This run uses the ASAP7 PDK with modified .lib files. The gates' delay, capacitance and power values were changed, so the results differ from those of the original ASAP7. The other PDK files (.lef, .gds, wire RC) are unchanged.

## src/rtl/vga_timing_pkg.sv

```systemverilog
// Shared raster timing constants and helpers for the sync generator and pixel generator.
package vga_timing_pkg;

    localparam int CTR_W_DEF    = 12;
    localparam int H_ACTIVE_DEF = 640;
    localparam int H_FP_DEF     = 16;
    localparam int H_SYNC_DEF   = 96;
    localparam int H_BP_DEF     = 48;
    localparam int V_ACTIVE_DEF = 480;
    localparam int V_FP_DEF     = 10;
    localparam int V_SYNC_DEF   = 2;
    localparam int V_BP_DEF     = 33;

    function automatic int timing_total(input int active, input int fp, input int sync, input int bp);
        return active + fp + sync + bp;
    endfunction

    localparam int H_TOTAL_DEF = timing_total(H_ACTIVE_DEF, H_FP_DEF, H_SYNC_DEF, H_BP_DEF);
    localparam int V_TOTAL_DEF = timing_total(V_ACTIVE_DEF, V_FP_DEF, V_SYNC_DEF, V_BP_DEF);

    typedef logic [CTR_W_DEF-1:0] ctr_t;

endpackage

```

## src/rtl/wrap_counter.sv

```systemverilog
// Enabled up-counter that wraps from MAX to 0; resets to MAX so the first enabled edge lands on 0.
module wrap_counter #(
    parameter int         W   = 12,
    parameter logic [W-1:0] MAX = '1
) (
    input  logic         clk,
    input  logic         rst_n,
    input  logic         en,
    output logic [W-1:0] cnt,
    output logic         wrap
);

    assign wrap = (cnt == MAX);

    always_ff @(posedge clk or negedge rst_n) begin
        if (!rst_n) begin
            cnt <= MAX;
        end else if (en) begin
            cnt <= wrap ? '0 : cnt + 1'b1;
        end
    end

endmodule

```

## src/rtl/vga_sync_gen.sv

```systemverilog
// Raster timing generator: pixel/line counters plus registered sync, blanking and frame strobe,
// all decoded from next-count values so they line up with the counters they describe.
module vga_sync_gen
    import vga_timing_pkg::*;
#(
    parameter int   CTR_W    = CTR_W_DEF,
    parameter int   H_ACTIVE = H_ACTIVE_DEF,
    parameter int   H_FP     = H_FP_DEF,
    parameter int   H_SYNC   = H_SYNC_DEF,
    parameter int   H_BP     = H_BP_DEF,
    parameter int   V_ACTIVE = V_ACTIVE_DEF,
    parameter int   V_FP     = V_FP_DEF,
    parameter int   V_SYNC   = V_SYNC_DEF,
    parameter int   V_BP     = V_BP_DEF,
    parameter logic H_POL    = 1'b0,
    parameter logic V_POL    = 1'b0
) (
    input  logic             rfr_clk,
    input  logic             reset_n,
    input  logic             pixel_en,
    output logic [CTR_W-1:0] pixel_cnt,
    output logic [CTR_W-1:0] line_cnt,
    output logic             h_sync,
    output logic             v_sync,
    output logic             video_on,
    output logic             frame_start
);

    localparam int H_TOTAL = timing_total(H_ACTIVE, H_FP, H_SYNC, H_BP);
    localparam int V_TOTAL = timing_total(V_ACTIVE, V_FP, V_SYNC, V_BP);

    if (H_TOTAL > 2**CTR_W || V_TOTAL > 2**CTR_W) begin : g_bad_width
        $error("vga_sync_gen: CTR_W=%0d too narrow for %0dx%0d totals", CTR_W, H_TOTAL, V_TOTAL);
    end
    if (H_ACTIVE == 0 || H_FP == 0 || H_SYNC == 0 || H_BP == 0 ||
        V_ACTIVE == 0 || V_FP == 0 || V_SYNC == 0 || V_BP == 0) begin : g_bad_timing
        $error("vga_sync_gen: timing parameters must all be non-zero");
    end

    localparam logic [CTR_W-1:0] H_LAST      = CTR_W'(H_TOTAL - 1);
    localparam logic [CTR_W-1:0] V_LAST      = CTR_W'(V_TOTAL - 1);
    localparam logic [CTR_W-1:0] H_ACT_END   = CTR_W'(H_ACTIVE);
    localparam logic [CTR_W-1:0] V_ACT_END   = CTR_W'(V_ACTIVE);
    localparam logic [CTR_W-1:0] H_SYNC_ON   = CTR_W'(H_ACTIVE + H_FP);
    localparam logic [CTR_W-1:0] H_SYNC_OFF  = CTR_W'(H_ACTIVE + H_FP + H_SYNC);
    localparam logic [CTR_W-1:0] V_SYNC_ON   = CTR_W'(V_ACTIVE + V_FP);
    localparam logic [CTR_W-1:0] V_SYNC_OFF  = CTR_W'(V_ACTIVE + V_FP + V_SYNC);

    logic             h_wrap;
    logic             v_wrap;
    logic [CTR_W-1:0] px_next;
    logic [CTR_W-1:0] ln_next;
    logic             h_act_next;
    logic             v_act_next;
    logic             vid_next;

    wrap_counter #(.W(CTR_W), .MAX(H_LAST)) u_h_cnt (
        .clk   (rfr_clk),
        .rst_n (reset_n),
        .en    (pixel_en),
        .cnt   (pixel_cnt),
        .wrap  (h_wrap)
    );

    wrap_counter #(.W(CTR_W), .MAX(V_LAST)) u_v_cnt (
        .clk   (rfr_clk),
        .rst_n (reset_n),
        .en    (pixel_en & h_wrap),
        .cnt   (line_cnt),
        .wrap  (v_wrap)
    );

    // Mirror the counters' next values so the registered decode matches the count it accompanies.
    always_comb begin
        px_next = h_wrap ? '0 : pixel_cnt + 1'b1;
        ln_next = line_cnt;
        if (h_wrap) begin
            ln_next = v_wrap ? '0 : line_cnt + 1'b1;
        end
        h_act_next = (px_next >= H_SYNC_ON) && (px_next < H_SYNC_OFF);
        v_act_next = (ln_next >= V_SYNC_ON) && (ln_next < V_SYNC_OFF);
        vid_next   = (px_next < H_ACT_END) && (ln_next < V_ACT_END);
    end

    always_ff @(posedge rfr_clk or negedge reset_n) begin
        if (!reset_n) begin
            h_sync      <= ~H_POL;
            v_sync      <= ~V_POL;
            video_on    <= 1'b0;
            frame_start <= 1'b0;
        end else if (pixel_en) begin
            h_sync      <= h_act_next ? H_POL : ~H_POL;
            v_sync      <= v_act_next ? V_POL : ~V_POL;
            video_on    <= vid_next;
            frame_start <= h_wrap & v_wrap;
        end else begin
            frame_start <= 1'b0;
        end
    end

endmodule

```

## config.mk

```make
export PLATFORM = asap7
export DESIGN_NAME = vga_sync_gen
export DESIGN_NICKNAME = d
export VERILOG_FILES = /design/src/rtl/vga_timing_pkg.sv /design/src/rtl/wrap_counter.sv /design/src/rtl/vga_sync_gen.sv
export SDC_FILE = /design/constraint.sdc
export NUM_CORES = 1
export LEC_CHECK = 0
export BC_NLDM_LIB_FILES = /design/modified/asap7sc7p5t_AO_RVT_FF_nldm_211120.lib /design/modified/asap7sc7p5t_INVBUF_RVT_FF_nldm_220122.lib /design/modified/asap7sc7p5t_OA_RVT_FF_nldm_211120.lib /design/modified/asap7sc7p5t_SIMPLE_RVT_FF_nldm_211120.lib /design/modified/asap7sc7p5t_SEQ_RVT_FF_nldm_220123.lib
export BUFFER_PORTS_ARGS = -buffer_cell BUFx4_ASAP7_75t_R
export CAP_MARGIN = 20
export CORE_MARGIN = 0.75
export CORE_UTILIZATION = 57
export CORNER = BC
export CTS_CLUSTER_DIAMETER = 8
export CTS_CLUSTER_SIZE = 12
export DETAILED_ROUTE_END_ITERATION = 10
export GPL_TIMING_DRIVEN = 0
export PLACE_DENSITY = 0.88
export SLEW_MARGIN = 0
export SYNTH_ARGS = -nofsm -noshare
export SYNTH_HDL_FRONTEND = slang
export SYNTH_SLANG_ARGS = --single-unit
```

## constraint.sdc

```tcl
# times in ps, capacitances in fF
create_clock -name rfr_clk -period 420 [get_ports rfr_clk]
set_input_delay 84 -clock rfr_clk [delete_from_list [all_inputs] [get_ports rfr_clk]]
set_output_delay 84 -clock rfr_clk [all_outputs]
set_load 3 [all_outputs]
```

## asap7_excerpts/config.mk

```make
# Some lines of asap7/config.mk
# A value set with ?= is a default, which the design's own settings replace.
export DONT_USE_CELLS          = *x1p*_ASAP7* *xp*_ASAP7*
export DONT_USE_CELLS          += SDF* ICG*
export IO_PLACER_H             ?= M4
export IO_PLACER_V             ?= M5
export PLACE_DENSITY ?= 0.60
export MIN_ROUTING_LAYER       ?= M2
export MIN_CLK_ROUTING_LAYER   ?= M4
export MAX_ROUTING_LAYER       ?= M7
```

## asap7_excerpts/tech.lef

```lef
# Some lines of asap7/lef/asap7_tech_1x_201209.lef
LAYER M1
  TYPE ROUTING ;
  DIRECTION VERTICAL ;
  PITCH 0.036 ;
  WIDTH 0.018 ;
END M1
LAYER M2
  TYPE ROUTING ;
  DIRECTION HORIZONTAL ;
  WIDTH 0.018 ;
  PITCH 0.045 0.036 ;
END M2
LAYER M3
  TYPE ROUTING ;
  DIRECTION VERTICAL ;
  PITCH 0.036 ;
  WIDTH 0.018 ;
END M3
LAYER M4
  TYPE ROUTING ;
  DIRECTION HORIZONTAL ;
  PITCH 0.048 ;
  WIDTH 0.024 ;
END M4
LAYER M5
  TYPE ROUTING ;
  DIRECTION VERTICAL ;
  PITCH 0.048 ;
  WIDTH 0.024 ;
END M5
LAYER M6
  TYPE ROUTING ;
  DIRECTION HORIZONTAL ;
  PITCH 0.064 ;
  WIDTH 0.032 ;
END M6
LAYER M7
  TYPE ROUTING ;
  DIRECTION VERTICAL ;
  PITCH 0.064 ;
  WIDTH 0.032 ;
  TYPE ROUTING ;
  DIRECTION VERTICAL ;
END M7
# Some lines of asap7/lef/asap7sc7p5t_28_R_1x_220121a.lef
SITE asap7sc7p5t
  CLASS CORE ;
  SIZE 0.054 BY 0.270 ;
END asap7sc7p5t
```

## asap7_excerpts/setRC.tcl

```tcl
# Some lines of asap7/setRC.tcl
# kohm/um and fF/um, for estimates until the routed wires are extracted.
set_layer_rc -layer M2 -resistance 4.62311E-02 -capacitance 1.84542E-01
set_layer_rc -layer M3 -resistance 3.63251E-02 -capacitance 1.53955E-01
set_layer_rc -layer M4 -resistance 2.03083E-02 -capacitance 1.89434E-01
set_layer_rc -layer M5 -resistance 1.93005E-02 -capacitance 1.71593E-01
set_layer_rc -layer M6 -resistance 1.18619E-02 -capacitance 1.76146E-01
set_layer_rc -layer M7 -resistance 1.25311E-02 -capacitance 1.47030E-01
set_wire_rc -signal -resistance 3.23151E-02 -capacitance 1.73323E-01
set_wire_rc -clock -resistance 5.13971E-02 -capacitance 1.44549E-01
```

## asap7_excerpts/modified/cells.lib

```liberty
/* modified .lib (not the original values) */
/* An excerpt, not the whole library; the values are the modified ones that the flow read. It holds,
   for a selection of cell families, the type with the most total area after synthesis (run 1). Some
   cells of the worst setup path after synthesis (run 1) are included. Delay tables are given for
   some arcs of that path, cut to the rows and columns near its slews and loads. Where several
   tables fit an arc's edges, the slowest sets its delay; tables that set no delay on this path are
   left out. The other tables are samples, cut to their first index points. All files have the units
   and conditions of the first. Other cells, attributes and tables are omitted. */
/* /design/modified/asap7sc7p5t_AO_RVT_FF_nldm_211120.lib (modified) */
library (asap7sc7p5t_AO_RVT_FF_nldm_211120) {
  delay_model : table_lookup;
  capacitive_load_unit (1,ff);
  leakage_power_unit : "1pW";
  time_unit : "1ps";
  voltage_unit : "1V";
  nom_voltage : 0.77;
  lu_table_template (delay_template_7x7_x1) {
    variable_1 : input_net_transition;
    variable_2 : total_output_net_capacitance;
  }
  cell (AO21x1_ASAP7_75t_R) {
    area : 0.08748;
    leakage_power () {
      value : 86.1159;
    }
    pin (Y) {
      direction : output;
      function : "(A1 * A2) + (B)";
    }
    pin (A1) {
      direction : input;
      capacitance : 0.675809;
      rise_capacitance : 0.675809;
      fall_capacitance : 0.666641;
    }
    pin (A2) {
      direction : input;
      capacitance : 0.691249;
      rise_capacitance : 0.691249;
      fall_capacitance : 0.691061;
    }
    pin (B) {
      direction : input;
      capacitance : 0.691565;
      rise_capacitance : 0.683232;
      fall_capacitance : 0.691565;
    }
  }
  cell (AO32x1_ASAP7_75t_R) {
    area : 0.11664;
    pin (Y) {
      direction : output;
      function : "(A1 * A2 * A3) + (B1 * B2)";
      timing () {
        related_pin : "A1";
        timing_sense : positive_unate;
        timing_type : combinational;
        when : "(A2 * A3 * !B1 * !B2)";
        cell_rise (delay_template_7x7_x1) {
          index_1 ("20, 40, 80");
          index_2 ("0.72, 1.44, 2.88");
          values ( \
            "21.5699, 24.2218, 28.7948", \
            "25.5527, 28.238, 32.8937", \
            "30.7153, 33.4039, 38.0502" \
          );
        }
      }
    }
    pin (A1) {
      direction : input;
      capacitance : 0.605967;
      rise_capacitance : 0.600626;
      fall_capacitance : 0.605967;
    }
    pin (A2) {
      direction : input;
      capacitance : 0.512013;
      rise_capacitance : 0.512013;
      fall_capacitance : 0.508363;
    }
    pin (A3) {
      direction : input;
      capacitance : 0.564018;
      rise_capacitance : 0.564018;
      fall_capacitance : 0.560077;
    }
    pin (B1) {
      direction : input;
      capacitance : 0.529641;
      rise_capacitance : 0.528823;
      fall_capacitance : 0.529641;
    }
    pin (B2) {
      direction : input;
      capacitance : 0.482967;
      rise_capacitance : 0.482967;
      fall_capacitance : 0.477371;
    }
  }
}
/* /design/modified/asap7sc7p5t_INVBUF_RVT_FF_nldm_220122.lib (modified) */
library (asap7sc7p5t_INVBUF_RVT_FF_nldm_211120) {
  lu_table_template (delay_template_7x7_x1) {
    variable_1 : input_net_transition;
    variable_2 : total_output_net_capacitance;
  }
  power_lut_template (power_template_7x7_x1) {
    variable_1 : input_transition_time;
    variable_2 : total_output_net_capacitance;
  }
  cell (BUFx2_ASAP7_75t_R) {
    area : 0.0729;
    leakage_power () {
      value : 80.0203;
    }
    pin (Y) {
      direction : output;
      function : "A";
      timing () {
        related_pin : "A";
        timing_sense : positive_unate;
        timing_type : combinational;
        cell_fall (delay_template_7x7_x1) {
          index_1 ("10, 20");
          index_2 ("1.44, 2.88, 5.76");
          values ( \
            "16.0853, 18.4523, 22.5035", \
            "19.4297, 21.806, 25.8601" \
          );
        }
      }
    }
    pin (A) {
      direction : input;
      capacitance : 0.628976;
      rise_capacitance : 0.628976;
      fall_capacitance : 0.62861;
    }
  }
  cell (INVx1_ASAP7_75t_R) {
    area : 0.04374;
    leakage_power () {
      value : 37.1825;
    }
    pin (Y) {
      direction : output;
      function : "!A";
      timing () {
        related_pin : "A";
        timing_sense : negative_unate;
        timing_type : combinational;
        cell_rise (delay_template_7x7_x1) {
          index_1 ("5, 10, 20");
          index_2 ("0.72, 1.44, 2.88");
          values ( \
            "6.641, 9.16615, 14.1108", \
            "8.53086, 11.3164, 16.2388", \
            "11.2054, 14.9054, 20.7358" \
          );
        }
      }
      internal_power () {
        related_pin : "A";
        rise_power (power_template_7x7_x1) {
          index_1 ("5, 10");
          index_2 ("0.72, 1.44, 2.88");
          values ( \
            "0.3013, 0.310311, 0.317705", \
            "0.2901, 0.295524, 0.301012" \
          );
        }
      }
    }
    pin (A) {
      direction : input;
      capacitance : 0.772599;
      rise_capacitance : 0.772556;
      fall_capacitance : 0.772599;
    }
  }
}
/* /design/modified/asap7sc7p5t_OA_RVT_FF_nldm_211120.lib (modified) */
library (asap7sc7p5t_OA_RVT_FF_nldm_211120) {
  lu_table_template (delay_template_7x7_x1) {
    variable_1 : input_net_transition;
    variable_2 : total_output_net_capacitance;
  }
  cell (OA21x2_ASAP7_75t_R) {
    area : 0.10206;
    leakage_power () {
      value : 101.818;
    }
    pin (Y) {
      direction : output;
      function : "(A1 * B) + (A2 * B)";
      timing () {
        related_pin : "A1";
        timing_sense : positive_unate;
        timing_type : combinational;
        cell_rise (delay_template_7x7_x1) {
          index_1 ("5, 10");
          index_2 ("1.44, 2.88, 5.76");
          values ( \
            "23.0389, 26.7666, 33.1518", \
            "25.1917, 28.9203, 35.3005" \
          );
        }
      }
    }
    pin (A1) {
      direction : input;
      capacitance : 0.711111;
      rise_capacitance : 0.701638;
      fall_capacitance : 0.711111;
    }
    pin (A2) {
      direction : input;
      capacitance : 0.745763;
      rise_capacitance : 0.745763;
      fall_capacitance : 0.745684;
    }
    pin (B) {
      direction : input;
      capacitance : 0.731769;
      rise_capacitance : 0.731769;
      fall_capacitance : 0.72364;
    }
  }
}
/* /design/modified/asap7sc7p5t_SIMPLE_RVT_FF_nldm_211120.lib (modified) */
library (asap7sc7p5t_SIMPLE_RVT_FF_nldm_250407) {
  lu_table_template (delay_template_7x7) {
    variable_1 : input_net_transition;
    variable_2 : total_output_net_capacitance;
  }
  power_lut_template (power_template_7x7) {
    variable_1 : input_transition_time;
    variable_2 : total_output_net_capacitance;
  }
  cell (AND2x2_ASAP7_75t_R) {
    area : 0.08748;
    cell_leakage_power : 63.0588;
    leakage_power () {
      value : 63.0588;
    }
    pin (Y) {
      direction : output;
      function : "(A * B)";
      timing () {
        related_pin : "A";
        timing_sense : positive_unate;
        timing_type : combinational;
        cell_rise (delay_template_7x7) {
          index_1 ("5, 10, 20");
          index_2 ("1.44, 2.88");
          values ( \
            "21.8431, 25.5833", \
            "23.3011, 27.0377", \
            "25.9031, 29.6595" \
          );
        }
      }
    }
    pin (A) {
      direction : input;
      capacitance : 0.576838;
      rise_capacitance : 0.576838;
      fall_capacitance : 0.565321;
    }
    pin (B) {
      direction : input;
      capacitance : 0.588551;
      rise_capacitance : 0.587662;
      fall_capacitance : 0.588551;
    }
  }
  cell (NAND2x1_ASAP7_75t_R) {
    area : 0.08748;
    cell_leakage_power : 95.6599;
    leakage_power () {
      value : 95.6599;
    }
    pin (Y) {
      direction : output;
      function : "(!A) + (!B)";
    }
    pin (A) {
      direction : input;
      capacitance : 1.0574;
      rise_capacitance : 1.0574;
      fall_capacitance : 1.0244;
    }
    pin (B) {
      direction : input;
      capacitance : 1.05894;
      rise_capacitance : 1.05736;
      fall_capacitance : 1.05894;
    }
  }
  cell (NAND3x1_ASAP7_75t_R) {
    area : 0.16038;
    pin (Y) {
      direction : output;
      function : "(!A) + (!B) + (!C)";
      timing () {
        related_pin : "C";
        timing_sense : negative_unate;
        timing_type : combinational;
        cell_rise (delay_template_7x7) {
          index_1 ("20, 40, 80");
          index_2 ("0.72, 1.44");
          values ( \
            "26.6824, 30.2103", \
            "35.8085, 40.2881", \
            "49.2749, 55.1322" \
          );
        }
      }
    }
    pin (A) {
      direction : input;
      capacitance : 1.39227;
      rise_capacitance : 1.38794;
      fall_capacitance : 1.39227;
    }
    pin (B) {
      direction : input;
      capacitance : 1.35432;
      rise_capacitance : 1.35432;
      fall_capacitance : 1.31034;
    }
    pin (C) {
      direction : input;
      capacitance : 1.30674;
      rise_capacitance : 1.30674;
      fall_capacitance : 1.25804;
    }
  }
  cell (NOR2x1_ASAP7_75t_R) {
    area : 0.08748;
    cell_leakage_power : 43.1205;
    leakage_power () {
      value : 43.1205;
    }
    pin (Y) {
      direction : output;
      function : "(!A * !B)";
      timing () {
        related_pin : "A";
        timing_sense : negative_unate;
        timing_type : combinational;
        cell_rise (delay_template_7x7) {
          index_1 ("5, 10, 20");
          index_2 ("0.72, 1.44, 2.88");
          values ( \
            "13.0424, 16.6736, 23.7758", \
            "15.3851, 19.1322, 26.27", \
            "18.4033, 22.8709, 30.802" \
          );
        }
      }
    }
    pin (A) {
      direction : input;
      capacitance : 1.40538;
      rise_capacitance : 1.35805;
      fall_capacitance : 1.40538;
    }
    pin (B) {
      direction : input;
      capacitance : 1.42441;
      rise_capacitance : 1.42441;
      fall_capacitance : 1.42188;
    }
  }
  cell (OR4x1_ASAP7_75t_R) {
    area : 0.10206;
    cell_leakage_power : 55.9979;
    leakage_power () {
      value : 55.9979;
    }
    pin (Y) {
      direction : output;
      function : "(A) + (B) + (C) + (D)";
    }
    pin (A) {
      direction : input;
      capacitance : 0.630653;
      rise_capacitance : 0.630653;
      fall_capacitance : 0.629165;
    }
    pin (B) {
      direction : input;
      capacitance : 0.589099;
      rise_capacitance : 0.578058;
      fall_capacitance : 0.589099;
    }
    pin (C) {
      direction : input;
      capacitance : 0.587841;
      rise_capacitance : 0.575679;
      fall_capacitance : 0.587841;
    }
    pin (D) {
      direction : input;
      capacitance : 0.605225;
      rise_capacitance : 0.592003;
      fall_capacitance : 0.605225;
    }
  }
  cell (OR5x1_ASAP7_75t_R) {
    area : 0.11664;
    pin (Y) {
      direction : output;
      function : "(A) + (B) + (C) + (D) + (E)";
      timing () {
        related_pin : "E";
        timing_sense : positive_unate;
        timing_type : combinational;
        cell_fall (delay_template_7x7) {
          index_1 ("10, 20");
          index_2 ("1.44, 2.88");
          values ( \
            "63.2098, 72.399", \
            "65.803, 74.9795" \
          );
        }
      }
    }
    pin (A) {
      direction : input;
      capacitance : 0.544646;
      rise_capacitance : 0.544646;
      fall_capacitance : 0.542819;
    }
    pin (B) {
      direction : input;
      capacitance : 0.501579;
      rise_capacitance : 0.490641;
      fall_capacitance : 0.501579;
    }
    pin (C) {
      direction : input;
      capacitance : 0.499655;
      rise_capacitance : 0.488186;
      fall_capacitance : 0.499655;
    }
    pin (D) {
      direction : input;
      capacitance : 0.500045;
      rise_capacitance : 0.487685;
      fall_capacitance : 0.500045;
    }
    pin (E) {
      direction : input;
      capacitance : 0.539183;
      rise_capacitance : 0.526036;
      fall_capacitance : 0.539183;
    }
  }
  cell (TIEHIx1_ASAP7_75t_R) {
    area : 0.04374;
    cell_leakage_power : 0.847549;
    leakage_power () {
      value : 0.847549;
    }
    pin (H) {
      direction : output;
      function : "1";
    }
  }
  cell (XNOR2x2_ASAP7_75t_R) {
    area : 0.16038;
    cell_leakage_power : 111.143;
    leakage_power () {
      value : 111.143;
    }
    pin (Y) {
      direction : output;
      function : "(A * B) + (!A * !B)";
      timing () {
        related_pin : "A";
        timing_sense : non_unate;
        timing_type : combinational;
        cell_rise (delay_template_7x7) {
          index_1 ("5, 10, 20");
          index_2 ("1.44, 2.88, 5.76");
          values ( \
            "29.8588, 33.1239, 38.9858", \
            "31.5226, 34.7954, 40.6515", \
            "34.4346, 37.7032, 43.5744" \
          );
        }
      }
      internal_power () {
        related_pin : "B";
        rise_power (power_template_7x7) {
          index_1 ("5, 10, 20");
          index_2 ("1.44, 2.88, 5.76");
          values ( \
            "1.79376, 1.82207, 1.8461", \
            "1.77663, 1.80324, 1.82874", \
            "1.76624, 1.79339, 1.81912" \
          );
        }
      }
    }
    pin (A) {
      direction : input;
      capacitance : 1.28787;
      rise_capacitance : 1.28024;
      fall_capacitance : 1.28787;
    }
    pin (B) {
      direction : input;
      capacitance : 1.20706;
      rise_capacitance : 1.20706;
      fall_capacitance : 1.09268;
    }
  }
}
/* /design/modified/asap7sc7p5t_SEQ_RVT_FF_nldm_220123.lib (modified) */
library (asap7sc7p5t_SEQ_RVT_FF_nldm_220123) {
  lu_table_template (delay_template_7x7) {
    variable_1 : input_net_transition;
    variable_2 : total_output_net_capacitance;
  }
  power_lut_template (passive_power_template_7x1) {
    variable_1 : input_transition_time;
  }
  cell (DFFASRHQNx1_ASAP7_75t_R) {
    area : 0.37908;
    leakage_power () {
      value : 186.858;
    }
    pin (QN) {
      direction : output;
      function : "IQN";
      timing () {
        related_pin : "CLK";
        timing_sense : non_unate;
        timing_type : rising_edge;
        cell_fall (delay_template_7x7) {
          index_1 ("5, 10");
          index_2 ("2.88, 5.76");
          values ( \
            "72.0052, 86.8404", \
            "74.3735, 89.2043" \
          );
        }
      }
    }
    pin (CLK) {
      direction : input;
      capacitance : 0.689318;
      rise_capacitance : 0.689318;
      fall_capacitance : 0.689052;
      internal_power () {
        when : "(!D * !RESETN * !SETN * !QN)";
        rise_power (passive_power_template_7x1) {
          index_1 ("5, 10, 20");
          values ( \
            "0.44154, 0.435151, 0.428963" \
          );
        }
      }
    }
    pin (D) {
      direction : input;
      capacitance : 0.854098;
      rise_capacitance : 0.854098;
      fall_capacitance : 0.8501;
    }
    pin (RESETN) {
      direction : input;
      capacitance : 1.09999;
      rise_capacitance : 1.09999;
      fall_capacitance : 1.09642;
    }
    pin (SETN) {
      direction : input;
      capacitance : 1.59531;
      rise_capacitance : 1.59209;
      fall_capacitance : 1.59531;
    }
    ff (IQN,IQNN) {
      clear : "!SETN";
      clocked_on : "CLK";
      next_state : "!D";
      preset : "!RESETN";
    }
  }
}
```

(results with the modified .lib)
Use of the excerpt's cells after synthesis (run 1)
{"cell_type": "DFFASRHQNx1", "n": 28, "area_um2": 10.614}
{"cell_type": "XNOR2x2", "n": 19, "area_um2": 3.047}
{"cell_type": "INVx1", "n": 31, "area_um2": 1.356}
{"cell_type": "OR4x1", "n": 11, "area_um2": 1.123}
{"cell_type": "AND2x2", "n": 11, "area_um2": 0.962}
{"cell_type": "OA21x2", "n": 8, "area_um2": 0.816}
{"cell_type": "AO21x1", "n": 8, "area_um2": 0.700}
{"cell_type": "NOR2x1", "n": 7, "area_um2": 0.612}
{"cell_type": "OR5x1", "n": 5, "area_um2": 0.583}
{"cell_type": "NAND2x1", "n": 6, "area_um2": 0.525}
{"cell_type": "BUFx2", "n": 6, "area_um2": 0.437}
{"cell_type": "NAND3x1", "n": 2, "area_um2": 0.321}
{"cell_type": "AO32x1", "n": 1, "area_um2": 0.117}
{"cell_type": "TIEHIx1", "n": 1, "area_um2": 0.044}
{"cell_type": "types not in the excerpt (15)", "n": 46, "area_um2": 4.928}
{"cell_type": "total", "n": 190, "area_um2": 26.186}

Slew, load and delay along the worst setup path after synthesis (run 1)
OpenSTA, ideal clock, no wires.
{"block": "synth_launch", "kind": "register -> register", "launch_clk_at_ps": 0.0}
{"cell_type": "DFFASRHQNx1", "arc": "CLK to QN", "edge_in_out": "rise to fall", "input_transition_ps": 0.0, "load_cap_fF": 5.42, "arc_delay_ps": 82.7, "out_arrival_ps": 82.7}
{"cell_type": "OR5x1", "arc": "B to Y", "edge_in_out": "fall to fall", "input_transition_ps": 59.8, "load_cap_fF": 4.13, "arc_delay_ps": 89.0, "out_arrival_ps": 171.8}
{"cell_type": "OR2x2", "arc": "A to Y", "edge_in_out": "fall to fall", "input_transition_ps": 52.2, "load_cap_fF": 0.63, "arc_delay_ps": 41.9, "out_arrival_ps": 213.7}
{"cell_type": "BUFx2", "arc": "A to Y", "edge_in_out": "fall to fall", "input_transition_ps": 12.6, "load_cap_fF": 5.11, "arc_delay_ps": 22.5, "out_arrival_ps": 236.1}
{"cell_type": "OR5x1", "arc": "E to Y", "edge_in_out": "fall to fall", "input_transition_ps": 16.9, "load_cap_fF": 1.90, "arc_delay_ps": 68.0, "out_arrival_ps": 304.1}
{"cell_type": "NAND3x1", "arc": "C to Y", "edge_in_out": "fall to rise", "input_transition_ps": 32.6, "load_cap_fF": 0.60, "arc_delay_ps": 31.7, "out_arrival_ps": 335.8}
{"cell_type": "AO32x1", "arc": "A1 to Y", "edge_in_out": "rise to rise", "input_transition_ps": 31.9, "load_cap_fF": 0.85, "arc_delay_ps": 24.4, "out_arrival_ps": 360.3}
{"block": "synth_path_end", "arrival_ps": 360.3, "t_required_ps": 396.7, "path_slack_ps": 36.5}

(results with the modified .lib)
==> qor.log, run 1 <==
[place] number of placed instances with taps included 294
[sta] final hold violation count 0
[critical_path] crit path launch type flop
[hold_path] path class of the lowest-slack min-delay path in2async
[grt] overall track demand over capacity in global routing 8.953%
[cells_and_area] final std cells w/o fill 302
[synthesis] synthesis warning total 1
[critical_path] crit path from u_h_cnt.cnt[0]$_DFFE_PN1P_
[synthesis] area fraction of the dominant cell type after synthesis 40.53%
[synthesis] sequential cell area fraction in the yosys report 40.53%
[clocking] number of buffers created by CTS 3
[pwr] leakage dissipation 16.77 nW
[clocking] cell at the root of the clock tree BUFx2
[grt] vias in the first global route 1801
[route] Post-Route WL 455 um
[synthesis] distinct cell type count after synthesis 29
[critical_path] kind of end point of the critical path flop
[critical_path] crit path kind reg2reg
[route] via count 1889
[floorplanning] overall die area 68.51 um^2
[cells_and_area] fraction of final layout cells sized beyond drive strength 1 36.22%
[clocking] hold-fix buffer count after cts 0
[synthesis] mapped cell area 26.19 um^2
[critical_path] maximum fanout along the worst path 10
[clocking] clk sink count 28
[pwr] PD cells 13800 nW/um^2
[route] Iteration-0 DRC Markers 33
[grt] wire length of the first global-routing pass 783 um
[grt] gr ovfl total 0
[synthesis] cell accounting for the most synthesized area DFFASRHQNx1
[outcome] status completed
[sta] Final setup viols 0
[sta] unrepaired setup endpoints after global routing false
[critical_path] endpoint of the worst-slack reg-to-reg timing path video_on$_DFFE_PN0P_
[sta] slew at the pin closest to its max-slew limit 94.26 ps
[floorplanning] horizontal die dimension 8.277 um
[sta] sum of negative setup slack 0 ps
[cells_and_area] antenna diode count 0
[grt] maximum number of pins on one net before global-route repair 29
[cells_and_area] post-layout net count 258
[synthesis] share of the synthesized area in compound gates (AO/OA/AOI/OAI) 13.53%
[sta] portion of the clock cycle consumed by the worst path in the final layout 97.84%
[cells_and_area] most common library cell in the layout ignoring fill and taps INVx1
[clocking] Post-CTS Repair Setup Buffers 0
[floorplanning] Placeable Area 43.74 um^2
[route] post-detailed-route DRC marker count 0
[route] number of search-and-repair iterations in the first detailed-routing pass 4
[synthesis] post-synthesis share of cell area spent on xor and xnor gates 11.64%
[synthesis] largest family of logic cells by synthesized area simple AND/OR/NAND/NOR gates
[cells_and_area] top library cells by usage in the layout, fill and taps aside INVx1 (31), BUFx4 (29), DFFASRHQNx1 (28), TIEHIx1 (28), XNOR2x2 (19)
[place] Routability Congestion 0.5156
[sta] Period minus WS final 410.9 ps
[clocking] clock-pin slew on the worst setup and hold paths 46 ps
[place] final HPWL from detailed placement 355.6 um
[cells_and_area] Filler cells 260
[clocking] TritonCTS clock tree done
[floorplanning] number of rows in the core area 24
[place] # port buffers 29
[synthesis] Post-synth top flop DFFASRHQNx1
[sta] final number of max-transition violations 0
[sta] worst relative slew slack 70.54%
[clocking] maximum number of buffers from clock root to sink 2
[critical_path] reg2reg path depth 6
[route] routed length per placed instance 1.507 um
[critical_path] crit path capture video_on$_DFFE_PN0P_
[floorplanning] starting density of the core 59.87%
[sta] setup slack after layout 9.072 ps
[flow_run] max-capacitance violation count 0
[synthesis] main area contributors after synthesis DFFASRHQNx1 (41%), XNOR2x2 (12%), INVx1 (5.2%), OR4x1 (4.3%), AND2x2 (3.7%)
[critical_path] worst reg-to-reg setup slack 9 ps
[place] pre-CTS WS 15.32 ps
[synthesis] post-synthesis area per instance 0.1378 um^2
[pwr] maximum vdd drop 0.002948 V
[route] average vias per placed instance 6.255
[clocking] maximum level of the CTS H-tree 1
[clocking] clock latency at the later pin of the worst-skew pair 46 ps
[synthesis] fraction of synthesis flops using an asynchronous set or reset pin 100.0%
[sta] Peak Freq 2434 MHz
[cells_and_area] signed area change from the synthesized netlist to the final layout 23.88%
[critical_path] data arrival time of the critical path 437 ps
[sta] Max Clock Skew 5.393 ps
[clocking] number of gates resized after cts 0
[synthesis] adder-cell area share of the yosys netlist 0%
[synthesis] #FFs+latches synth 28
[cells_and_area] area used by multi-input combinational logic 13.41 um^2
[cells_and_area] Register Area 10.61 um^2
[critical_path] R2R Path Start u_h_cnt.cnt[0]$_DFFE_PN1P_
[route] post-route antenna net violation count 0
[floorplanning] I/O pin cnt 31
[synthesis] area fraction in and, or, nand and nor cells after synthesis 26.06%
[critical_path] Required @ worst endpoint 446 ps
[floorplanning] Die Ht 8.277 um
[synthesis] Gate Count Post-Synth 190
[worst max-delay path, cell delays in order, from the launching register on]
cell and delay [ps]:
DFFASRHQNx1 96, OR5x1 68, BUFx3 25, OR4x1 62
OR5x1 77, NAND3x1 36, AO32x1 25
[cell type report]
cell class	instances	share of cell area, %
tap	48	4.315
sequential	28	32.72
clock buffer	4	1.124
timing repair buffer	33	10.20
buffer	9	2.337
multi-input combinational	121	41.35
tie	28	3.775
inverter	31	4.180
[power by group]
part | internal (mW) | total (mW) | switching (mW)
logic | 0.126 | 0.202 | 0.0760
registers | 0.148 | 0.175 | 0.0271
clock network | 0.0326 | 0.0708 | 0.0382
[per-stage QoR]
stage | util (%) | hold slack, ps | instance area [um^2] | total power, mW
after floorplan | - | 44.28 | 27.37 | 0.3103
after global placement | 72.53 | 69.95 | 31.73 | 0.3756
after detailed placement | 72.53 | 71.14 | 31.73 | 0.3784
after CTS | 73.37 | 29.28 | 32.09 | 0.4465
after global routing | 74.17 | 27.19 | 32.44 | 0.4592
final | 74.17 | 30.13 | 32.44 | 0.4478
[synthesized netlist by cell type (6+ instances only)]
cell type and count:
AO21x1 8, OA21x2 8, NAND2x1 6, AND2x2 11, BUFx2 6, XNOR2x2 19, NOR2x1 7, OR4x1 11
DFFASRHQNx1 28, AND3x1 8, OR3x1 11, INVx1 31, OAI21x1 6
[registers in the layout (all words and copies together), names as in the netlist]
signal and count:
u_h_cnt.cnt 12, u_v_cnt.cnt 12, frame_start 1, h_sync 1, v_sync 1, video_on 1
[how the worst min path moves through the flow]
stage	end	from	cells past startpoint	slack (ps)
after floorplan	h_sync$_DFFE_PN1P_	reset_n	0	44
after global placement	video_on$_DFFE_PN0P_	video_on$_DFFE_PN0P_	2	70
after detailed placement	video_on$_DFFE_PN0P_	video_on$_DFFE_PN0P_	2	71
after CTS	u_v_cnt.cnt[5]$_DFFE_PN0P_	reset_n	1	29
after global routing	u_h_cnt.cnt[6]$_DFFE_PN0P_	reset_n	1	27
final	u_v_cnt.cnt[5]$_DFFE_PN0P_	reset_n	1	30
[routing by layer]
layer	vias up	global-route usage (%)	wire length [um]
M1	736	-	-
M2	1009	20.44	167
M3	120	18.10	235
M4	24	1.907	38
M5	0	2.979	13
M6	0	0	0
M7	-	0	0
[kinds of logic (layout without fill, tap and decap cells)]
group,Yosys count,after routing
buffers and inverters,40,77
and+or+nand+nor,71,71
xor gates and xnor gates,19,19
DFF,28,28
other,1,28
AOI/OAI and AO/OA,31,31
(Power assumes the default switching activity.)
==> run 2, diff against run 1 <==
Settings changed: SYNTH_HIERARCHICAL from default to 1, SYNTH_MINIMUM_KEEP_SIZE from default to 0.
(results with the modified .lib)
==> run 2 against run 1 <==
The run now ends with setup timing unresolved; via count up 6.1%; hold slack better by 0.93 ps; highest routed layer unchanged; non-clock buffer count up 4; largest cell class unchanged.
==> qor.log, run 2 <==
[route] number of search-and-repair iterations in the first detailed-routing pass 4
[floorplanning] Placeable Area 43.74 um^2
[cells_and_area] signed area change from the synthesized netlist to the final layout 27.36%
[clocking] maximum level of the CTS H-tree 1
[route] WL M2 178 um
[route] routed length per placed instance 1.527 um
[route] average vias per placed instance 6.444
[place] # port buffers 30
[cells_and_area] Filler cells 225
[critical_path] critical path cell sequence OR3x2, OR4x2, INVx1, AND4x1, BUFx3, AND2x4, INVx3, OR4x2, OR3x2, XNOR2x1
[outcome] status complete, but fails checks
[cells_and_area] area used by multi-input combinational logic 13.47 um^2
[clocking] TritonCTS clock tree done
[floorplanning] I/O pin cnt 31
[pwr] maximum vdd drop 0.003513 V
[critical_path] crit path capture u_v_cnt/cnt[11]$_DFFE_PN0P_
[critical_path] kind of end point of the critical path flop
[synthesis] post-synthesis area per instance 0.1353 um^2
[pwr] PD cells 13530 nW/um^2
[sta] worst relative slew slack 74.17%
[pwr] switching power of the nets 151.9 uW
[synthesis] dominant cell by count in the synthesized netlist INVx1
[critical_path] Required @ worst endpoint 445 ps
[synthesis] Gate Count Post-Synth 193
[grt] M3 layer usage reported by global route 17.96%
[critical_path] slowest stage cell on the critical path DFFASRHQNx1
[sta] Peak Freq 2263 MHz
[pwr] clock network fraction of design power 12.1%
[floorplanning] number of rows in the core area 24
[cells_and_area] registers with the highest flip-flop counts u_h_cnt/cnt: 12 flops, u_v_cnt/cnt: 12 flops
[grt] overall track demand over capacity in global routing 9.152%
[floorplanning] horizontal die dimension 8.268 um
[critical_path] endpoint of the worst-slack reg-to-reg timing path u_v_cnt/cnt[11]$_DFFE_PN0P_
[grt] gr ovfl total 0
[floorplanning] starting density of the core 59.70%
[place] final HPWL from detailed placement 352.1 um
[clocking] maximum number of buffers from clock root to sink 2
[floorplanning] Die Ht 8.268 um
[synthesis] synthesis warning total 34
[floorplanning] overall die area 68.36 um^2
[critical_path] crit path launch type flop
[synthesis] fraction of synthesis flops using an asynchronous set or reset pin 100.0%
[pwr] Comb pwr share 51.4%
[sta] portion of the clock cycle consumed by the worst path in the final layout 105.2%
[sta] slew at the pin closest to its max-slew limit 82.66 ps
[grt] vias in the first global route 1819
[cells_and_area] most common library cell in the layout ignoring fill and taps INVx1
[route] via count 2004
[synthesis] Post-synth top flop DFFASRHQNx1
[sta] Period minus WS final 441.9 ps
[cells_and_area] fin util 76.03%
[synthesis] main area contributors after synthesis DFFASRHQNx1 (41%), XNOR2x2 (8.6%), INVx1 (6.9%), AND4x1 (4.7%), OR3x1 (3.7%)
[sta] setup slack after layout -21.87 ps
[synthesis] mapped cell area 26.11 um^2
[synthesis] distinct cell type count after synthesis 34
[place] Routability Congestion 0.5027
[pwr] switching portion of total power 33.78%
[critical_path] reg2reg path depth 10
[outcome] violations in the final reports setup timing
[pwr] Final Total Pwr 449.9 uW
[critical_path] crit path kind reg2reg
[pwr] Pint 297.9 uW
[synthesis] cell accounting for the most synthesized area DFFASRHQNx1
[place] instance area after placement 31.76 um^2
[sta] Max Clock Skew 6.110 ps
[critical_path] maximum fanout along the worst path 4
[critical_path] number of logic stages on the critical path including buffering 10
[critical_path] Largest stage delay, worst path 78 ps
[grt] maximum number of pins on one net before global-route repair 29
[route] length of routed M4 wiring 39 um
[clocking] cell at the root of the clock tree BUFx2
[synthesis] #FFs+latches synth 28
[clocking] clock-pin slew on the worst setup and hold paths 45 ps
[flow_run] max-capacitance violation count 0
[critical_path] CP top delay family simple AND/OR/NAND/NOR gates
[clocking] clock latency at the later pin of the worst-skew pair 46 ps
[clocking] clk sink count 28
[grt] most heavily used metal layer in global routing M2
[route] post-detailed-route DRC marker count 0
[cells_and_area] top library cells by usage in the layout, fill and taps aside INVx1 (40), BUFx4 (30), DFFASRHQNx1 (28), TIEHIx1 (28)
[grt] wire length of the first global-routing pass 804 um
[cells_and_area] fraction of final layout cells sized beyond drive strength 1 34.98%
[route] Post-Route WL 475 um
[synthesis] area fraction of the dominant cell type after synthesis 40.65%
[route] Iteration-0 DRC Markers 81
[critical_path] crit path from u_h_cnt/cnt[0]$_DFFE_PN1P_
[synthesis] sequential cell area fraction in the yosys report 40.65%
[hold_path] path class of the lowest-slack min-delay path in2async
[critical_path] combined buffer and inverter count along the critical path 3
[clocking] number of buffers created by CTS 3
[sta] unrepaired setup endpoints after global routing true
[grt] M4 usage in global routing 2.153%
[critical_path] data arrival time of the critical path 467 ps
[sta] Final setup viols 7
[synthesis] Post-synth top cells INVx1 (41), DFFASRHQNx1 (28), XNOR2x2 (14)
[cells_and_area] post-layout net count 268
[cells_and_area] antenna diode count 0
[pwr] part of the total power dissipated in sequential elements 36.5%
[sta] final number of max-transition violations 0
[critical_path] R2R Path Start u_h_cnt/cnt[0]$_DFFE_PN1P_
[cells_and_area] Register Area 10.61 um^2
[grt] GRT M2 Usage 21.55%
[route] post-route antenna net violation count 0
[cells_and_area] Final Instance Area 33.26 um^2
[pwr] leakage dissipation 17.90 nW
[route] detailed-routed wire length on M3 241 um
[sta] final hold violation count 0
[critical_path] worst reg-to-reg setup slack -22 ps
==> run 2: cell count changes after synthesis, sizes merged, moves of 3 or more <==
| cell | delta |
|---|---|
| XNOR2 | -4 |
| OR5 | -3 |
| INV | +10 |
| BUF | -5 |
| AND4 | +13 |
| NAND2 | -3 |
| OR3 | +3 |
| OA21 | -5 |
| AO21 | -3 |
==> run 2: what timing repair did <==
item,CTS,global route
hold buffers,0,0
pin swaps,7,6
setup buffers,9,4
gates resized for setup,1,2
setup endpoints to repair,9,9
==> run 2: routing by layer <==
layer / up-vias / part of all wire, %
M4: 21 / 8.2
M1: 767 / -
M3: 123 / 51
M7: - / 0
M6: 0 / 0
M2: 1093 / 37
M5: 0 / 3.2
==> run 2: final cells by class <==
class | instances | area share, %
timing repair buffer | 42 | 12.54
clock buffer | 3 | 0.6576
buffer | 4 | 1.008
tap | 48 | 4.209
inverter | 41 | 5.480
tie | 28 | 3.683
sequential | 28 | 31.92
multi-input combinational | 117 | 40.51
==> run 2: kinds of logic (layout without fill, tap and decap cells) <==
family | count (synthesis) | count (layout) | synth area share (%)
AND/OR/NAND/NOR | 78 | 78 | 30.21
buffers and inverters | 45 | 90 | 8.152
flip-flops | 28 | 28 | 40.65
AO/OA/AOI/OAI | 23 | 23 | 10.55
XOR/XNOR | 16 | 16 | 9.939
other | 3 | 28 | 0.5025
==> run 2: through the flow <==
stage / hold slack (ps) / setup slack [ps] / TNS, ps / cells
after CTS: 29.84 / -16.79 / -55.92 / 308
after global routing: 29.38 / -29.38 / -154.1 / 311
after floorplan: 44.28 / -43.58 / -162.8 / 218
after detailed placement: 58.65 / -59.82 / -296.4 / 296
final: 31.07 / -21.87 / -99.70 / 311
after global placement: 58.23 / -59.09 / -288.4 / 296
==> run 2: worst min-delay path by stage <==
stage	endpoint	start	slack (ps)
final	u_v_cnt/cnt[10]$_DFFE_PN0P_	reset_n	31
after global routing	u_v_cnt/cnt[10]$_DFFE_PN0P_	reset_n	29
after CTS	u_h_cnt/cnt[10]$_DFFE_PN0P_	reset_n	30
after detailed placement	v_sync$_DFFE_PN1P_	v_sync$_DFFE_PN1P_	59
after global placement	h_sync$_DFFE_PN1P_	h_sync$_DFFE_PN1P_	58
after floorplan	h_sync$_DFFE_PN1P_	reset_n	44
==> run 2: power groups by stage <==
| stage | clock, mW | sequential (mW) | combinational [mW] |
|---|---|---|---|
| 3_3_place_gp | 0 | 0.170 | 0.208 |
| 4_1_cts | 0.0545 | 0.164 | 0.226 |
| 2_1_floorplan | 0 | 0.167 | 0.144 |
| 6_report | 0.0546 | 0.164 | 0.231 |
| 5_1_grt | 0.0570 | 0.166 | 0.239 |
| 3_5_place_dp | 0 | 0.171 | 0.209 |
==> run 2: worst register-to-register path: cells and delay by family (launching register included) <==
family                 cells  stage delay [ps]
buffers and inverters      3               38
flip-flops                 1               78
AND/OR/NAND/NOR            6              288
XOR/XNOR                   1               17
==> run 3, diff against run 2 <==
Settings changed: CORE_UTILIZATION 57 to 29, PLACE_DENSITY 0.88 to 0.55, REMOVE_ABC_BUFFERS from default to 1, SYNTH_HIERARCHICAL 1 to default, SYNTH_MINIMUM_KEEP_SIZE 0 to default.
(results with the modified .lib)
==> run 3 against run 2 <==
The run now ends clean; largest cell class unchanged; hold slack got worse by 5.9 ps; total power rose by 8.8%; sequential power rose by 6%; clock-buffer cell count rose by 1; routed wire length rose by 6.3%.
==> qor.log, run 3 (synthesized netlist as in run 1, its figures left out) <==
[outcome] status completed
[pwr] maximum vdd drop 0.003128 V
[route] detailed-routed wire length on M3 242 um
[critical_path] kind of end point of the critical path flop
[route] number of search-and-repair iterations in the first detailed-routing pass 2
[route] length of routed M4 wiring 30 um
[sta] worst relative slew slack 70.21%
[sta] slew at the pin closest to its max-slew limit 95.33 ps
[cells_and_area] Final Instance Area 33.52 um^2
[critical_path] data arrival time of the critical path 436 ps
[route] via count 1892
[critical_path] slowest stage cell on the critical path DFFASRHQNx1
[grt] vias in the first global route 1727
[pwr] Pint 343.8 uW
[sta] Peak Freq 2444 MHz
[cells_and_area] most common library cell in the layout ignoring fill and taps INVx1
[route] post-detailed-route DRC marker count 0
[route] average vias per placed instance 5.840
[cells_and_area] signed area change from the synthesized netlist to the final layout 28.01%
[grt] gr ovfl total 0
[cells_and_area] registers with the highest flip-flop counts u_h_cnt.cnt: 12 flops, u_v_cnt.cnt: 12 flops
[clocking] clk sink count 28
[route] routed length per placed instance 1.559 um
[cells_and_area] fin util 38.64%
[flow_run] max-capacitance violation count 0
[place] # port buffers 30
[route] post-route antenna net violation count 0
[cells_and_area] final std cells w/o fill 324
[pwr] switching portion of total power 29.78%
[grt] maximum number of pins on one net before global-route repair 29
[route] Post-Route WL 505 um
[sta] setup slack after layout 10.84 ps
[critical_path] maximum fanout along the worst path 7
[critical_path] Required @ worst endpoint 447 ps
[grt] wire length of the first global-routing pass 810 um
[pwr] PD cells 14610 nW/um^2
[cells_and_area] post-layout net count 260
[sta] portion of the clock cycle consumed by the worst path in the final layout 97.42%
[critical_path] reg2reg path depth 5
[place] final HPWL from detailed placement 374.7 um
[place] Routability Congestion 0.5460
[critical_path] R2R Path Start u_h_cnt.cnt[3]$_DFFE_PN1P_
[critical_path] CP top delay family simple AND/OR/NAND/NOR gates
[critical_path] combined buffer and inverter count along the critical path 0
[place] pre-CTS WS -67.21 ps
[route] WL M2 219 um
[sta] Max Clock Skew 6.221 ps
[pwr] part of the total power dissipated in sequential elements 35.6%
[clocking] cell at the root of the clock tree BUFx2
[cells_and_area] antenna diode count 0
[critical_path] number of logic stages on the critical path including buffering 5
[sta] Period minus WS final 409.2 ps
[critical_path] Largest stage delay, worst path 91 ps
[sta] final number of max-transition violations 0
[floorplanning] horizontal die dimension 11.00 um
[floorplanning] Placeable Area 86.75 um^2
[critical_path] crit path launch type flop
[clocking] clock-pin slew on the worst setup and hold paths 52 ps
[pwr] Comb pwr share 44.2%
[pwr] switching power of the nets 145.8 uW
[critical_path] endpoint of the worst-slack reg-to-reg timing path video_on$_DFFE_PN0P_
[pwr] leakage dissipation 17.59 nW
[clocking] hold-fix buffer count after cts 0
[grt] overall track demand over capacity in global routing 5.135%
[place] instance area after placement 31.65 um^2
[hold_path] path class of the lowest-slack min-delay path in2async
[floorplanning] starting density of the core 30.19%
[sta] unrepaired setup endpoints after global routing false
[critical_path] worst reg-to-reg setup slack 11 ps
[floorplanning] overall die area 121.0 um^2
[clocking] maximum number of buffers from clock root to sink 2
[place] number of placed instances with taps included 306
[floorplanning] number of rows in the core area 34
[floorplanning] I/O pin cnt 31
[clocking] TritonCTS clock tree done
[sta] Final setup viols 0
[critical_path] crit path kind reg2reg
[cells_and_area] top library cells by usage in the layout, fill and taps aside INVx1 (31), BUFx4 (30), DFFASRHQNx1 (28), TIEHIx1 (28), XNOR2x2 (19)
[pwr] clock network fraction of design power 20.1%
[cells_and_area] fraction of final layout cells sized beyond drive strength 1 37.89%
[route] Iteration-0 DRC Markers 36
[critical_path] critical path cell sequence OR5x2, OR4x2, OR5x1, NAND3x1, AO32x1
[clocking] clock latency at the later pin of the worst-skew pair 48 ps
[sta] final hold violation count 0
[floorplanning] Die Ht 11.00 um
[clocking] maximum level of the CTS H-tree 1
[sta] sum of negative setup slack 0 ps
[clocking] number of buffers created by CTS 3
-- run 3: changes by cell type in the layout (fill, tap and decap cells not counted), moves of 3 or more --
cell and delta:
INVx1 -9, AND2x4 -3, OR3x2 -3, OA21x2 +5, AND4x1 -10, AO21x1 +3, NAND2x1 +3, AND4x2 -3
XNOR2x2 +5, AND2x2 +5
-- run 3: area by class of cell --
| type | instances | area [um^2] |
|---|---|---|
| clock buffers | 4 | 0.5395 |
| multi-input cells | 121 | 13.46 |
| tie cells | 28 | 1.225 |
| fillers | 486 | 53.23 |
| well taps | 68 | 1.983 |
| repair buffers | 44 | 4.345 |
| inverters | 31 | 1.356 |
| flip-flops and latches | 28 | 10.61 |
-- run 3: timing repair --
item,4_1_cts,5_1_grt
endpoints found under the hold margin,0,0
setup endpoints to repair,14,9
gates resized for setup,3,0
setup buffers,5,9
pin swaps,3,1
-- run 3: routing by layer --
metal	track usage [%]	vias up	part of all wire, %
M2	12.51	1057	43
M6	0	0	0
M3	10.04	74	48
M4	1.058	21	5.9
M5	1.376	0	2.4
M7	0	-	0
M1	-	740	-
-- run 3: how the worst max path moves through the flow --
stage | end | from | slack (ps)
after detailed placement | video_on$_DFFE_PN0P_ | u_h_cnt.cnt[0]$_DFFE_PN1P_ | -67
after CTS | video_on$_DFFE_PN0P_ | u_h_cnt.cnt[0]$_DFFE_PN1P_ | -9
after global routing | video_on$_DFFE_PN0P_ | u_v_cnt.cnt[2]$_DFFE_PN1P_ | 0.8
after global placement | video_on$_DFFE_PN0P_ | u_h_cnt.cnt[0]$_DFFE_PN1P_ | -66
final | video_on$_DFFE_PN0P_ | u_h_cnt.cnt[3]$_DFFE_PN1P_ | 11
after floorplan | video_on$_DFFE_PN0P_ | u_h_cnt.cnt[0]$_DFFE_PN1P_ | -35
-- run 3: per-stage QoR --
step,power [mW],hold WS [ps]
6_report,0.4896,25.12
5_1_grt,0.5034,23.51
4_1_cts,0.4739,26.74
3_5_place_dp,0.3762,74.17
3_3_place_gp,0.3751,71.55
2_1_floorplan,0.3070,44.28
-- run 3: power by group through the flow --
stage / combinational (mW) / sequential, mW / clock [mW]
CTS: 0.197 / 0.177 / 0.100
floorplan: 0.131 / 0.176 / 0
detailed placement: 0.196 / 0.180 / 0
global route: 0.225 / 0.177 / 0.102
global placement: 0.195 / 0.180 / 0
finish: 0.217 / 0.174 / 0.0986
